<file path="src/rtl/ntt_sdf_reorder.sv">
// Ping-pong output reorder buffer for the last SDF NTT stage: fills one bank in
// bit-reversed (or natural) order while the other bank drains in natural order.
module ntt_sdf_reorder #(
    parameter int LOGQ       = 0,
    parameter int LOGN       = 0,
    parameter int DELAY_BRAM = 1,
    localparam int QW        = (LOGQ > 0) ? LOGQ : 1,
    localparam int AW        = (LOGN > 0) ? LOGN : 1
) (
    input  logic          clk,
    input  logic          rst,
    input  logic          start,
    input  logic          bypass,
    input  logic [QW-1:0] stage_in,
    output logic [QW-1:0] stage_out,
    output logic          valid_out,
    output logic          frame_first,
    output logic          frame_last,
    output logic          busy
);

    localparam int            DEPTH    = 2 << AW;
    localparam int            PD       = DELAY_BRAM + 1;
    localparam logic [AW-1:0] LAST_IDX = '1;

    function automatic logic [AW-1:0] bit_rev(input logic [AW-1:0] x);
        logic [AW-1:0] r;
        for (int i = 0; i < AW; i++) r[i] = x[AW-1-i];
        return r;
    endfunction

    logic [AW-1:0] wr_cnt_q, wr_cnt_d;
    logic          byp_q, byp_d;
    logic          wr_bank_q, wr_bank_d;
    logic          rd_bank_q, rd_bank_d;
    logic          rd_active_q, rd_active_d;
    logic [AW-1:0] rd_cnt_q, rd_cnt_d;
    logic          byp_eff;
    logic [AW-1:0] wr_addr;
    logic          frame_done;

    always_comb begin
        // NOTE: every signal driven here gets a default first, so no path can infer a latch.
        wr_cnt_d    = wr_cnt_q;
        byp_d       = byp_q;
        wr_bank_d   = wr_bank_q;
        rd_bank_d   = rd_bank_q;
        rd_active_d = rd_active_q;
        rd_cnt_d    = rd_cnt_q;
        byp_eff     = (wr_cnt_q == '0) ? bypass : byp_q;
        wr_addr     = byp_eff ? wr_cnt_q : bit_rev(wr_cnt_q);
        frame_done  = start && (wr_cnt_q == LAST_IDX);

        if (start) begin
            wr_cnt_d = wr_cnt_q + AW'(1);
            if (wr_cnt_q == '0) byp_d = bypass;
        end

        if (rd_active_q) begin
            rd_cnt_d = rd_cnt_q + AW'(1);
            if (rd_cnt_q == LAST_IDX) rd_active_d = 1'b0;
        end

        // A completion landing on the final read restarts the drain with no bubble.
        if (frame_done) begin
            wr_bank_d   = ~wr_bank_q;
            rd_bank_d   = wr_bank_q;
            rd_active_d = 1'b1;
            rd_cnt_d    = '0;
        end
    end

    always_ff @(posedge clk or negedge rst) begin
        if (!rst) begin
            wr_cnt_q    <= '0;
            byp_q       <= 1'b0;
            wr_bank_q   <= 1'b0;
            rd_bank_q   <= 1'b0;
            rd_active_q <= 1'b0;
            rd_cnt_q    <= '0;
        end else begin
            wr_cnt_q    <= wr_cnt_d;
            byp_q       <= byp_d;
            wr_bank_q   <= wr_bank_d;
            rd_bank_q   <= rd_bank_d;
            rd_active_q <= rd_active_d;
            rd_cnt_q    <= rd_cnt_d;
        end
    end

    logic [QW-1:0] mem_q [DEPTH];

    // NOTE: the banks carry no reset so they can map onto block RAM; contents are don't-care until written.
    always_ff @(posedge clk) begin
        if (start) mem_q[{wr_bank_q, wr_addr}] <= stage_in;
    end

    logic [QW-1:0] dat_pipe_q [PD];
    logic [PD-1:0] vld_pipe_q, fst_pipe_q, lst_pipe_q;

    always_ff @(posedge clk or negedge rst) begin
        if (!rst) begin
            for (int i = 0; i < PD; i++) dat_pipe_q[i] <= '0;
            vld_pipe_q <= '0;
            fst_pipe_q <= '0;
            lst_pipe_q <= '0;
        end else begin
            dat_pipe_q[0] <= mem_q[{rd_bank_q, rd_cnt_q}];
            vld_pipe_q[0] <= rd_active_q;
            fst_pipe_q[0] <= rd_active_q && (rd_cnt_q == '0);
            lst_pipe_q[0] <= rd_active_q && (rd_cnt_q == LAST_IDX);
            for (int i = 1; i < PD; i++) begin
                dat_pipe_q[i] <= dat_pipe_q[i-1];
                vld_pipe_q[i] <= vld_pipe_q[i-1];
                fst_pipe_q[i] <= fst_pipe_q[i-1];
                lst_pipe_q[i] <= lst_pipe_q[i-1];
            end
        end
    end

    logic [QW-1:0] stage_out_q;
    logic          valid_out_q, frame_first_q, frame_last_q;

    always_ff @(posedge clk or negedge rst) begin
        if (!rst) begin
            stage_out_q   <= '0;
            valid_out_q   <= 1'b0;
            frame_first_q <= 1'b0;
            frame_last_q  <= 1'b0;
        end else begin
            if (vld_pipe_q[PD-1]) stage_out_q <= dat_pipe_q[PD-1];
            valid_out_q   <= vld_pipe_q[PD-1];
            frame_first_q <= fst_pipe_q[PD-1];
            frame_last_q  <= lst_pipe_q[PD-1];
        end
    end

    assign stage_out   = stage_out_q;
    assign valid_out   = valid_out_q;
    assign frame_first = frame_first_q;
    assign frame_last  = frame_last_q;
    assign busy        = (wr_cnt_q != '0) || rd_active_q || (|vld_pipe_q) || valid_out_q;

endmodule

</file>
<file path="config.mk">
export PLATFORM = ihp-sg13g2
export DESIGN_NAME = ntt_sdf_reorder
export DESIGN_NICKNAME = d
export VERILOG_FILES = /design/src/rtl/ntt_sdf_reorder.sv
export SDC_FILE = /design/constraint.sdc
export NUM_CORES = 1
export LEC_CHECK = 0
export ABC_AREA = 1
export BUFFER_PORTS_ARGS = -buffer_cell sg13g2_buf_2
export CAP_MARGIN = 15
export CELL_PAD_IN_SITES_DETAIL_PLACEMENT = 1
export CELL_PAD_IN_SITES_GLOBAL_PLACEMENT = 1
export CORE_AREA = 18 18 81 84
export DETAILED_ROUTE_END_ITERATION = 10
export DIE_AREA = 0 0 99 102
export GPL_TIMING_DRIVEN = 0
export PLACE_DENSITY = 0.72
export SLEW_MARGIN = 20
export SYNTH_ARGS = -nofsm -noshare
export SYNTH_HDL_FRONTEND = slang
export SYNTH_SLANG_ARGS = --single-unit
</file>
<file path="constraint.sdc">
create_clock -name clk -period 1.6 [get_ports clk]
set_clock_uncertainty 0.1 [all_clocks]
set_input_delay 0.16 -clock clk [delete_from_list [all_inputs] [get_ports clk]]
set_output_delay 0.16 -clock clk [all_outputs]
set_load 0.03 [all_outputs]
</file>
==> After elaboration in Yosys (flattened, before gate mapping) <==
Memories as Yosys holds them, arrays and structs flattened. A register that Yosys moved wholly into a read port is not among the register bits.
Cells that the tools add are included.
{ "op_classes": {"add_sub_neg": 2, "n_mul": 0, "div_mod_pow": 0, "n_lt_le_gt_ge": 0, "eq_ne": 0, "shift": 0, "muxes": 7, "bitwise": 2, "reduce_logical": 9} }
{ "op_table": {"columns": ["cell", "count"], "rows": [
  ["$mux 1", 7],
  ["$logic_and 1x1->1", 3],
  ["$logic_or 1x1->1", 3],
  ["$add 1x1->1 const B", 2],
  ["$not 1->1", 2],
  ["$reduce_bool 2->1", 1],
  ["$reduce_or 2->1", 1],
  ["$logic_not 1->1", 1]
]} }
{ "word_totals": {"regBits": 16, "latch_bits": 0, "ram_bits": 4, "mem_bits_ro": 0, "output_inout_bits": 5, "elab_cells": 34, "n_memories": 1} }
{ "memory_table": {"columns": ["name", "depth", "width", "rd", "rd_clocked_by_memory_dff", "write_ports", "line", "source"], "rows": [
  ["mem_q", 4, 1, 1, 1, 1, "91", "logic [QW-1:0] mem_q [DEPTH];"]
]} }

==> Longest topological paths before layout <==
Gate-level depths: netlist (run 1).
{ "logic_depth": {"depth_word": 3, "mapped_depth": 4, "depth_no_buf": 4} }

==> Worst setup path before layout (run 1) <==
OpenSTA, ideal clock, no wires.
{ "synth_path": {"path_type": "register -> output", "start": "register valid_out_q (netlist: valid_out)", "end": "output port busy", "t_arrival_ns": 0.574, "required_ns": 1.340, "path_slack_ns": 0.766, "stages_incl_launch_ff": 3, "path_buffers": 0, "cell_sequence": "dfrbpq_1 > nor3_1 > nand3_1"} }
{ "synth_between": {"elab_chain_cells": 1} }
{ "synth_rtl": {"columns": ["element", "line", "source"], "rows": [
  ["start: declaration", "122", "logic valid_out_q, frame_first_q, frame_last_q;"],
  ["start signal: assignment", "132", "valid_out_q <= vld_pipe_q[PD-1];"],
  ["$logic_or 1x1->1", "142", "assign busy = (wr_cnt_q != '0) || rd_active_q || (|vld_pipe_q) || valid_out_q;"],
  ["end: declaration", "19", "output logic busy"]
]} }
No other way between the ends.

==> Worst setup path after layout (run 1) <==
{ "layout_path": {"start": "register wr_cnt_q (netlist: wr_addr)", "end": "output port busy"} }
{ "layout_between": {"elab_chain_cells": 3} }
{ "layout_rtl": {"columns": ["element", "line", "source"], "rows": [
  ["start: declaration", "32", "logic [AW-1:0] wr_cnt_q, wr_cnt_d;"],
  ["start signal: assignment", "82", "wr_cnt_q <= wr_cnt_d;"],
  ["$logic_or 1x1->1 (3 in a row)", "142", null]
]} }
No other way between the ends.

==> metrics.md, run 1 <==
| Metric | Value |
|---|---|
| Most frequent cells in the layout | `dfrbpq_1 (21), nand2_1 (19), buf_2 (13), inv_1 (9), nand3_1 (7)` |
| Worst Tran Pin Value | `between 0.2 and 0.25 ns` |
| Die area | `approximately 0.01 mm^2` |
| Sw frac | `0.232` |
| Crit path launch | `wr_addr$_DFFE_PN0P_` |
| Req. time, crit path | `roughly 1.3 ns` |
| Synth-to-Final Area Change | `12.5%` |
| Root Buffer | `buf_2` |
| Max-fanout violation count | `0` |
| Rows | `17` |
| Clk pin slew, worst setup/hold paths | `about 0.06 ns` |
| R2R depth | `4` |
| Post-synthesis cell type count | `16` |
| Num CTS Buffers | `5` |
| Crit-path max cell delay | `approximately 0.25 ns` |
| Slew headroom | `0.913` |
| Unrepaired setup endpoints after global routing | `false` |
| Max frequency | `970 MHz` |
| GRT overflow | `0` |
| Setup_tns | `0 ns` |
| Register Area | `between 0.001 and 0.0015 mm^2` |
| Final Non-Filler Cells | `between 90 and 100` |
| Worst-Skew Late Latency | `around 0.2 ns` |
| Resized Gates After CTS | `0` |
| Routability cong. | `0.458` |
| First-pass GRT wire length | `between 3000 and 4000 um` |
| Tot GR Track Use | `0.0339` |
| Diodes inserted | `0` |
| Die H | `102 um` |
| Hold WC Path Type | `input port to register` |
| Design internal power | `about 1.2 mW` |
| Port bufs | `8` |
| Core box area | `approximately 0.004 mm^2` |
| DIE WIDTH | `about 100 um` |
| Detailed placer's ending HPWL | `around 1500 um` |
| DR vias | `around 490` |
| Quantity of hold-fixing buffers added after cts | `0` |
| Cell taking the most area after synthesis | `dfrbpq_1` |
| Top-area cell type share of the netlist area | `0.725` |
| CTS H-tree lvls | `2` |
| Crit path kind | `register to primary output` |
| Vias per cell | `5.41` |
| Max Root-Sink Buffers | `2` |
| Tmin final | `between 1 and 1.5 ns` |
| CP Cell Sequence | `inv_1 -> nand3_1 -> buf_2` |
| Fraction of layout cells with a size suffix above 1 | `0.176` |
| Final setup margin | `~0.57 ns` |
| Synth area leaders | `dfrbpq_1 (73%), nand2_1 (9.7%), nand3_1 (4.5%)` |
| Clock Power Share | `0.111` |
| Synth Instances | `between 60 and 70` |
| # setup viols final | `0` |
| VDD IR max | `about 6.3 mV` |
| Nets | `95` |
| Hold Vio Cnt, Final | `0` |
| Sequential cell fraction of total power | `0.712` |
| Drt pass-1 iters | `4` |
| Syn avg cell area | `approximately 20 um^2` |
| RR Startpoint | `wr_addr$_DFFE_PN0P_` |
| Largest net degree at the start of global routing | `9` |
| CP Max Fanout | `7` |
| ANT nets after route | `0` |
| Placed instance count | `83` |
| CTS tree | `done` |
| CP max-delay cell | `dfrbpq_1` |
| Layout fillers | `around 280` |
| Vias in the first global route | `558` |
| Setup crit start kind | `register` |
| Worst setup EP type | `primary output` |
| Seq cells post-synth | `21` |
| Initial DRC count | `39` |
| Ports | `10` |
| Commonest non-fill, non-tap cell in the layout | `dfrbpq_1` |
| Starting Density | `0.354` |
| Pre-CTS setup slack | `0.689 ns` |
| Crit share post-route | `0.644` |
| Pwr Density | `999 mW/mm^2` |
| Logic gate share of total power | `0.177` |
| Max-slew violation count | `0` |
| Postcts setup bufs | `0` |
| Initial antenna violation count | `0` |
| Max-cap violations | `0` |
| DR WL/cell | `between 20 and 25 um` |
| Psw | `~0.37 mW` |
| Tap cells | `0` |
| Number of remaining DRC errors | `0` |
| Synthesis Warnings | `1` |
| Worst EP arrival | `0.77 ns` |
| Area of the multi-input gates | `between 300 and 400 um^2` |
| Hold Crit Depth | `3` |
| Hold Path Origin | `stage_in` |
| Post-Syn Area | `0.00142 mm^2` |
| Sequential share of the synthesized area | `0.725` |
| Detailed Route WL | `2020 um` |
| TritonCTS Sinks | `21` |
| Status | `complete, no violations` |
| Leakage power | `roughly 150 nW` |
## cell usage after synthesis, drive strengths merged
cell and number:
nand4 1, nor2b 2, inv 7, nor3 1, dfrbpq 21, o21ai 1
a21oi 2, nor2 4, mux2 1, xor2 1, nand3 7, tiehi 1
nand2 20
## metal layers
metal   vias to the layer above  global-route usage  routed length [um]
Metal2                      214              0.0903                1100
Metal5                        -                   0                   0
Metal1                      271                   -                   -
Metal4                        0                   0                  10
Metal3                        7              0.0494                 903
## path summary, 6_finish.rpt
path	endpoint	slack, ns
min in group asynchronous	wr_addr$_DFFE_PN0P_	0.20
max in group asynchronous	fst_pipe_q[1]$_DFF_PN0_	0.92
worst min register to register	frame_last$_DFF_PN0_	0.10
worst max-delay path	busy	0.57
worst min-delay path	mem_q[1]$_DFFE_PP_	0.05
worst max register to register	mem_q[1]$_DFFE_PP_	0.82
## logic make-up (layout without fill, tap and decap cells)
family / after synthesis / after routing / synth area share
AOI/OAI and AO/OA: 3 / 3 / 0.0192
and+or+nand+nor: 35 / 35 / 0.199
muxes: 1 / 1 / 0.0128
xor gates and xnor gates: 1 / 1 / 0.0102
buffers and inverters: 7 / 26 / 0.0281
other: 1 / 4 / 0.00512
DFF: 21 / 21 / 0.725
## final cells by class
type,count,share of cell area
sequential,21,0.644
tie,4,0.0182
inverter,7,0.0250
timing repair buffer,11,0.0591
clock inverter,3,0.0102
clock buffer,5,0.0284
multi-input combinational,40,0.215
## power groups by stage
stage | Clock (mW) | Combinational [mW] | Sequential [mW]
2_1_floorplan | 0 | 0.157 | 1.16
3_3_place_gp | 0 | 0.272 | 1.14
3_5_place_dp | 0 | 0.284 | 1.15
4_1_cts | 0.187 | 0.288 | 1.14
5_1_grt | 0.211 | 0.326 | 1.16
6_report | 0.177 | 0.282 | 1.14
## stage by stage
stage | power (mW) | instance area (um^2) | hold slack (ns) | utilization
global route | 1.69 | 1600 | 0.0259 | 0.398
finish | 1.60 | 1600 | 0.0472 | 0.398
detailed placement | 1.44 | 1530 | 0.0866 | 0.383
floorplan | 1.32 | 1440 | 0.0836 | -
CTS | 1.62 | 1600 | 0.0358 | 0.398
global placement | 1.42 | 1510 | 0.0847 | 0.377
## worst max-delay path: cells and delay by family, from the launching register on
family,cells,cell delay [ns]
and+or+nand+nor,1,0.09
buffers and inverters,2,0.23
DFF,1,0.25
## flip-flops by register name (all words and copies together), names as in the netlist
| name | count |
|---|---|
| dat_pipe_q | 2 |
| frame_first | 1 |
| lst_pipe_q | 2 |
| fst_pipe_q | 2 |
| rd_cnt_q | 1 |
| rd_bank_q | 1 |
| stage_out | 1 |
| valid_out | 1 |
| rd_active_q | 1 |
| vld_pipe_q | 2 |
| mem_q | 4 |
| frame_last | 1 |
| wr_addr | 1 |
| wr_bank_q | 1 |
No activity file was read; power rests on OpenSTA's default activity.
==> run 2, diff against run 1 <==
- clock period: 1.6 -> 1 ns (I/O delays scaled with it)
==> run 2 against run 1 <==
Against the previous run: worst hold slack improved by 0.056 ns; critical path depth unchanged; sequential share of layout area decreased by 2.1 points; final area increased by 4.0%; critical endpoint unchanged.
==> metrics.md, run 2 (same netlist as run 1, synthesis figures left out) <==
| Metric | Value |
|---|---|
| Top sig layer | `Metal4` |
| Die H | `102 um (unchanged)` |
| Root Buffer | `buf_2` |
| Design internal power | `1.99 mW (+63%)` |
| Hold WC Path Type | `register to register` |
| Tmin final | `0.907 ns` |
| Vias in the first global route | `566 (+1.4%)` |
| Logic gate share of total power | `0.184 (+0.007)` |
| Diodes inserted | `0 (unchanged)` |
| Worst setup EP type | `primary output` |
| Tot GR Track Use | `0.0341 (+0.000209)` |
| Largest reg by FF count | `mem_q` |
| Rows | `17 (unchanged)` |
| Crit path launch | `vld_pipe_q[0]$_DFF_PN0_` |
| Detailed placer's ending HPWL | `1500 um (unchanged)` |
| Req. time, crit path | `0.80 ns (-0.54 ns)` |
| Ports | `10 (unchanged)` |
| Metal3 wire length | `899 um (-0.44%)` |
| Clk pin slew, worst setup/hold paths | `0.06 ns (about the same)` |
| Status | `complete, no violations` |
| CTS H-tree lvls | `2 (unchanged)` |
| Worst-Skew Late Latency | `0.20 ns (about the same)` |
| Hold Path Origin | `lst_pipe_q[1]$_DFF_PN0_` |
| Largest net degree at the start of global routing | `9 (unchanged)` |
| Initial DRC count | `28 (-28%)` |
| Worst Setup EP | `busy` |
| Sequential cell fraction of total power | `0.707 (-0.005)` |
| Hold Vio Cnt, Final | `0 (unchanged)` |
| Nets | `99 (+4.2%)` |
| DR WL/cell | `22.3 um (+0.44%)` |
| Max FFs per register | `4 (unchanged)` |
| DIE WIDTH | `99 um (unchanged)` |
| CP Max Fanout | `2 (-5)` |
| Drt pass-1 iters | `4 (unchanged)` |
| Starting Density | `0.354 (unchanged)` |
| Routability cong. | `0.458 (unchanged)` |
| Num CTS Buffers | `5 (unchanged)` |
| Worst Tran Pin Value | `0.217 ns (+0.000385 ns)` |
| WL Metal2 | `1210 um (+10%)` |
| Metal4 routed WL | `3 um (-70%)` |
| Max-fanout violation count | `0 (unchanged)` |
| Commonest non-fill, non-tap cell in the layout | `nand2_1` |
| Setup_tns | `0 ns (unchanged)` |
| Core box area | `0.00401 mm^2 (unchanged)` |
| Number of remaining DRC errors | `0 (unchanged)` |
| Pwr Density | `1570 mW/mm^2 (+57%)` |
| R2R depth | `4 (unchanged)` |
| Synth-to-Final Area Change | `17.0%` |
| DR vias | `501 (+1.8%)` |
| Die area | `0.0101 mm^2 (unchanged)` |
| Setup crit start kind | `register` |
| Sw frac | `0.236 (+0.00407)` |
| Leakage power | `146 nW (-2.0%)` |
| GRT overflow | `0 (unchanged)` |
| CTS tree | `done` |
| TritonCTS Sinks | `21 (unchanged)` |
| Most frequent cells in the layout | `nand2_1 (19), dfrbpq_1 (18), buf_2 (13), inv_1 (7), nand3_1 (7)` |
| Fraction of layout cells with a size suffix above 1 | `0.232 (+0.0558)` |
| Crit path kind | `register to primary output` |
| Detailed Route WL | `2120 um (+4.9%)` |
| FF-to-FF End | `mem_q[1]$_DFFE_PP_` |
| Vias per cell | `5.27 (-2.5%)` |
| First-pass GRT wire length | `3520 um (+1.0%)` |
| Max-cap violations | `0 (unchanged)` |
| Worst hold margin | `0.103 ns (+0.0561 ns)` |
| Crit share post-route | `0.907` |
| Tap cells | `0 (unchanged)` |
| Max-slew violation count | `0 (unchanged)` |
| Slew headroom | `0.913 (about the same)` |
| # setup viols final | `0 (unchanged)` |
| Psw | `0.616 mW (+66%)` |
| VDD IR max | `4.24 mV (-33%)` |
| Clock Power Share | `0.108 (-0.003)` |
| Max Root-Sink Buffers | `2 (unchanged)` |
| Worst EP arrival | `0.71 ns (-0.06 ns)` |
| ANT nets after route | `0 (unchanged)` |
| Initial antenna violation count | `0 (unchanged)` |
| Reg2reg setup slack | `0.27 ns (-0.55 ns)` |
| RR Startpoint | `wr_addr$_DFFE_PN0P_` |
| Max frequency | `around 1100 MHz` |
| Port bufs | `8 (unchanged)` |
run 2: changes by cell type in the layout (fill, tap and decap cells not counted):
| cell | previous run | this run |
|---|---|---|
| dfrbpq_1 | 21 | 18 |
| dfrbpq_2 | 0 | 3 |
| buf_1 | 3 | 5 |
| dlygate4sd3_1 | 0 | 2 |
| inv_1 | 9 | 7 |
| inv_2 | 1 | 3 |
| nor3_1 | 1 | 0 |
| nor3_2 | 0 | 1 |
run 2: worst min path at each step:
stage | end | cells after the start
floorplan | wr_addr$_DFFE_PN0P_ | 1
global placement | lst_pipe_q[1]$_DFF_PN0_ | 0
detailed placement | dat_pipe_q[0]$_DFF_PN0_ | 0
CTS | frame_last$_DFF_PN0_ | 0
global route | lst_pipe_q[1]$_DFF_PN0_ | 0
finish | frame_last$_DFF_PN0_ | 0
run 2: worst max-delay path, stage by stage (launching register included):
cell and delay (ns):
dfrbpq_1 0.20, nor3_2 0.10, nand3_1 0.09, buf_2 0.12
run 2: routing by layer:
| layer | up-vias | GRT usage |
|---|---|---|
| Metal5 | - | 0 |
| Metal2 | 216 | 0.0912 |
| Metal1 | 280 | - |
| Metal3 | 5 | 0.0494 |
| Metal4 | 0 | 0 |
run 2: per-stage QoR:
step                cells  utilization  total power [mW]  area, um^2  worst slack [ns]
global route           95        0.414              2.77        1660           -0.0233
finish                 95        0.414              2.61        1660            0.0928
CTS                    93        0.406              2.59        1630           0.00115
global placement       80        0.377              2.26        1510             0.263
detailed placement     83        0.383              2.30        1530             0.149
floorplan              72            -              2.12        1440             0.226
run 2: area by class of cell:
class	count	area (um^2)
fillers	277	2350
flip-flops and latches	21	1030
multi-input cells	40	350
repair buffers	15	142
clock buffers	5	45.4
inverters	7	43.5
tie cells	4	29.0
clock inverters	3	16.3
run 2: power groups by stage:
stage / Sequential [mW] / Clock (mW) / Combinational (mW)
detailed placement: 1.85 / 0 / 0.455
floorplan: 1.86 / 0 / 0.251
global route: 1.88 / 0.338 / 0.556
global placement: 1.83 / 0 / 0.435
finish: 1.85 / 0.283 / 0.481
CTS: 1.83 / 0.299 / 0.466
run 2: what timing repair did:
item / in CTS / in global routing
hold buffers: 2 / 0
gates resized for setup: 0 / 6
endpoints found under the setup margin: 0 / 1
endpoints found under the hold margin: 5 / 0
setup buffers: 0 / 2
==> run 3, diff against run 2 <==
- ABC_AREA: 1 -> not set
- PLACE_DENSITY: 0.72 -> 0.68
==> run 3 against run 2 <==
Against the previous run: register-to-register slack got worse by 0.11 ns; utilization down 1.9 points; critical path type unchanged; critical path depth unchanged; largest power group unchanged; sequential share of layout area is 3.0 points higher; largest cell class unchanged.
==> metrics.md, run 3 <==
| Metric | Value |
|---|---|
| Initial antenna violation count | `0 (unchanged)` |
| Max frequency | `1060 MHz (-3.8%)` |
| Synth Instances | `45 (-35%)` |
| Most frequent cells in the layout | `dfrbpq_1 (19), buf_2 (13), mux2_1 (5)` |
| Dominant synthesized flop cell | `dfrbpq_1` |
| Setup_tns | `0 ns (unchanged)` |
| Clk pin slew, worst setup/hold paths | `0.06 ns (about the same)` |
| Core box area | `0.00401 mm^2 (unchanged)` |
| Commonest non-fill, non-tap cell in the layout | `dfrbpq_1` |
| Crit share post-route | `0.943 (+0.0360)` |
| Tot GR Track Use | `0.0274 (-0.00668)` |
| Max-fanout violation count | `0 (unchanged)` |
| Total power draw | `2.59 mW (-0.74%)` |
| CP Max Fanout | `3 (+1)` |
| R2R depth | `3 (-1)` |
| Max-slew violation count | `0 (unchanged)` |
| Fraction of layout cells with a size suffix above 1 | `0.254 (+0.0219)` |
| DIE WIDTH | `99 um (unchanged)` |
| Cell taking the most area after synthesis | `dfrbpq_1` |
| Port bufs | `8 (unchanged)` |
| First-pass GRT wire length | `2740 um (-22%)` |
| Hold WC Path Type | `register to register` |
| Req. time, crit path | `0.80 ns (about the same)` |
| Worst EP arrival | `0.74 ns (+0.03 ns)` |
| Status | `complete, no violations` |
| Seq cells post-synth | `21 (unchanged)` |
| Tap cells | `0 (unchanged)` |
| Ports | `10 (unchanged)` |
| Leakage power | `156 nW (+6.9%)` |
| Num CTS Buffers | `5 (unchanged)` |
| CTS tree | `done` |
| Worst Tran Pin Value | `0.225 ns (+0.00801 ns)` |
| Synth-to-Final Area Change | `17.7%` |
| Most frequent cells after synthesis | `dfrbpq_1 (21), mux2_1 (5)` |
| Sequential share of the synthesized area | `0.765 (+0.0401)` |
| Vias in the first global route | `439 (-22%)` |
| Post-synthesis cell type count | `17 (+1)` |
| Tmin final | `0.943 ns (+0.0360 ns)` |
| CP Cell Sequence | `nor4_1 -> nand2b_1 -> buf_2` |
| Slew headroom | `0.910 (-0.00319)` |
| Nets | `75 (-24%)` |
| Synth area leaders | `dfrbpq_1 (77%), mux2_1 (6.7%), mux4_1 (2.8%)` |
| Largest net degree at the start of global routing | `9 (unchanged)` |
| Max-cap violations | `0 (unchanged)` |
| Vias per cell | `5.35 (+1.5%)` |
| Syn avg cell area | `29.9 um^2 (+45%)` |
| Die area | `0.0101 mm^2 (unchanged)` |
| ANT nets after route | `0 (unchanged)` |
| GRT overflow | `0 (unchanged)` |
| DR vias | `380 (-24%)` |
| # setup viols final | `0 (unchanged)` |
| VDD IR max | `6.62 mV (+56%)` |
| Drt pass-1 iters | `2 (-2)` |
| Die H | `102 um (unchanged)` |
| Crit path kind | `register to primary output` |
| Worst setup EP type | `primary output` |
| Post-Syn Area | `0.00134 mm^2 (-5.2%)` |
| Top-count cell post-synth | `dfrbpq_1` |
| Rows | `17 (unchanged)` |
| Hold Vio Cnt, Final | `0 (unchanged)` |
| Hold Crit Depth | `0 (unchanged)` |
| Routability cong. | `0.455 (-0.72%)` |
| CTS H-tree lvls | `2 (unchanged)` |
| Crit-path max cell delay | `0.20 ns (about the same)` |
| Max Root-Sink Buffers | `2 (unchanged)` |
| Starting Density | `0.335 (-0.0186)` |
| Unrepaired setup endpoints after global routing | `false` |
| DR WL/cell | `23.6 um (+6.2%)` |
| Synthesis Warnings | `1 (unchanged)` |
| CP max-delay cell | `dfrbpq_2` |
| Initial DRC count | `8 (-71%)` |
| Max FFs per register | `4 (unchanged)` |
| Setup crit start kind | `register` |
| Root Buffer | `buf_2` |
| Worst-Skew Late Latency | `0.19 ns (about the same)` |
| Number of remaining DRC errors | `0 (unchanged)` |
| Detailed placer's ending HPWL | `1180 um (-21%)` |
| Diodes inserted | `0 (unchanged)` |
| Largest reg by FF count | `mem_q` |
| Pwr Density | `1640 mW/mm^2 (+4.2%)` |
| Top-area cell type share of the netlist area | `0.765 (+0.0401)` |
| TritonCTS Sinks | `21 (unchanged)` |
| Detailed Route WL | `1680 um (-21%)` |
[run 3: cell types whose count changed after synthesis, moves of 2 or more]
cell / previous run / this run
nand2_1: 19 / 2
nand2b_1: 0 / 2
inv_1: 6 / 1
nor2_1: 3 / 0
nand3_1: 7 / 1
a21oi_1: 2 / 0
mux2_1: 1 / 5
and2_1: 0 / 2
[run 3: metrics by stage]
| step | hold WS (ns) | worst slack [ns] | utilization | instances | cell area, um^2 |
|---|---|---|---|---|---|
| 3_3_place_gp | 0.0837 | 0.163 | 0.359 | 56 | 1440 |
| 6_report | 0.102 | 0.0568 | 0.395 | 71 | 1580 |
| 4_1_cts | 0.00869 | 0.0209 | 0.386 | 68 | 1550 |
| 2_1_floorplan | 0.0732 | 0.248 | - | 48 | 1370 |
| 3_5_place_dp | 0.0860 | 0.0501 | 0.362 | 58 | 1450 |
| 5_1_grt | 0.111 | 0.00481 | 0.395 | 71 | 1580 |
[run 3: final cells by class]
class	count	area (um^2)
flip-flops and latches	21	1030
inverters	1	5.44
clock inverters	3	16.3
repair buffers	15	151
multi-input cells	22	303
tie cells	4	29.0
clock buffers	5	45.4
fillers	260	2430
[run 3: worst paths after layout]
path	start	end	slack, ns
min in group asynchronous	rst	rd_active_q$_DFF_PN0_	0.21
max in group asynchronous	rst	vld_pipe_q[1]$_DFF_PN0_	0.29
worst min register to register	fst_pipe_q[1]$_DFF_PN0_	frame_first$_DFF_PN0_	0.10
worst max-delay path	rd_active_q$_DFF_PN0_	busy	0.06
worst min-delay path	fst_pipe_q[1]$_DFF_PN0_	frame_first$_DFF_PN0_	0.10
worst max register to register	wr_addr$_DFFE_PN0P_	mem_q[1]$_DFFE_PP_	0.16
[run 3: kinds of logic (layout without fill, tap and decap cells)]
group                  Yosys count  count (layout)  synth area share
flip-flops                      21              21             0.765
AND/OR/NAND/NOR                 13              13            0.0972
multiplexers                     6               6            0.0958
XOR/XNOR                         3               3            0.0324
other                            1               4           0.00540
buffers and inverters            1              24           0.00405
[run 3: per-layer routing]
layer,global-route usage,wire length (um)
Metal2,0.0663,893
Metal3,0.0453,786
Metal4,0,0
Metal5,0,0
[run 3: where the power goes]
| part | internal [mW] | switching (mW) | total [mW] |
|---|---|---|---|
| Clock | 0.109 | 0.179 | 0.288 |
| Sequential | 1.69 | 0.149 | 1.84 |
| Combinational | 0.272 | 0.188 | 0.459 |
| Total | 2.07 | 0.516 | 2.59 |
[run 3: timing repair]
action | CTS | global route
endpoints found under the hold margin | 3 | 3
setup endpoints to repair | 1 | 1
gates resized for setup | 1 | 1
setup buffers | 0 | 2
hold buffers | 2 | 1
[run 3: critical path: cells and delay by family (launching register included)]
| family | cells | cell delay (ns) |
|---|---|---|
| and+or+nand+nor | 2 | 0.23 |
| buffers and inverters | 1 | 0.12 |
| DFF | 1 | 0.20 |
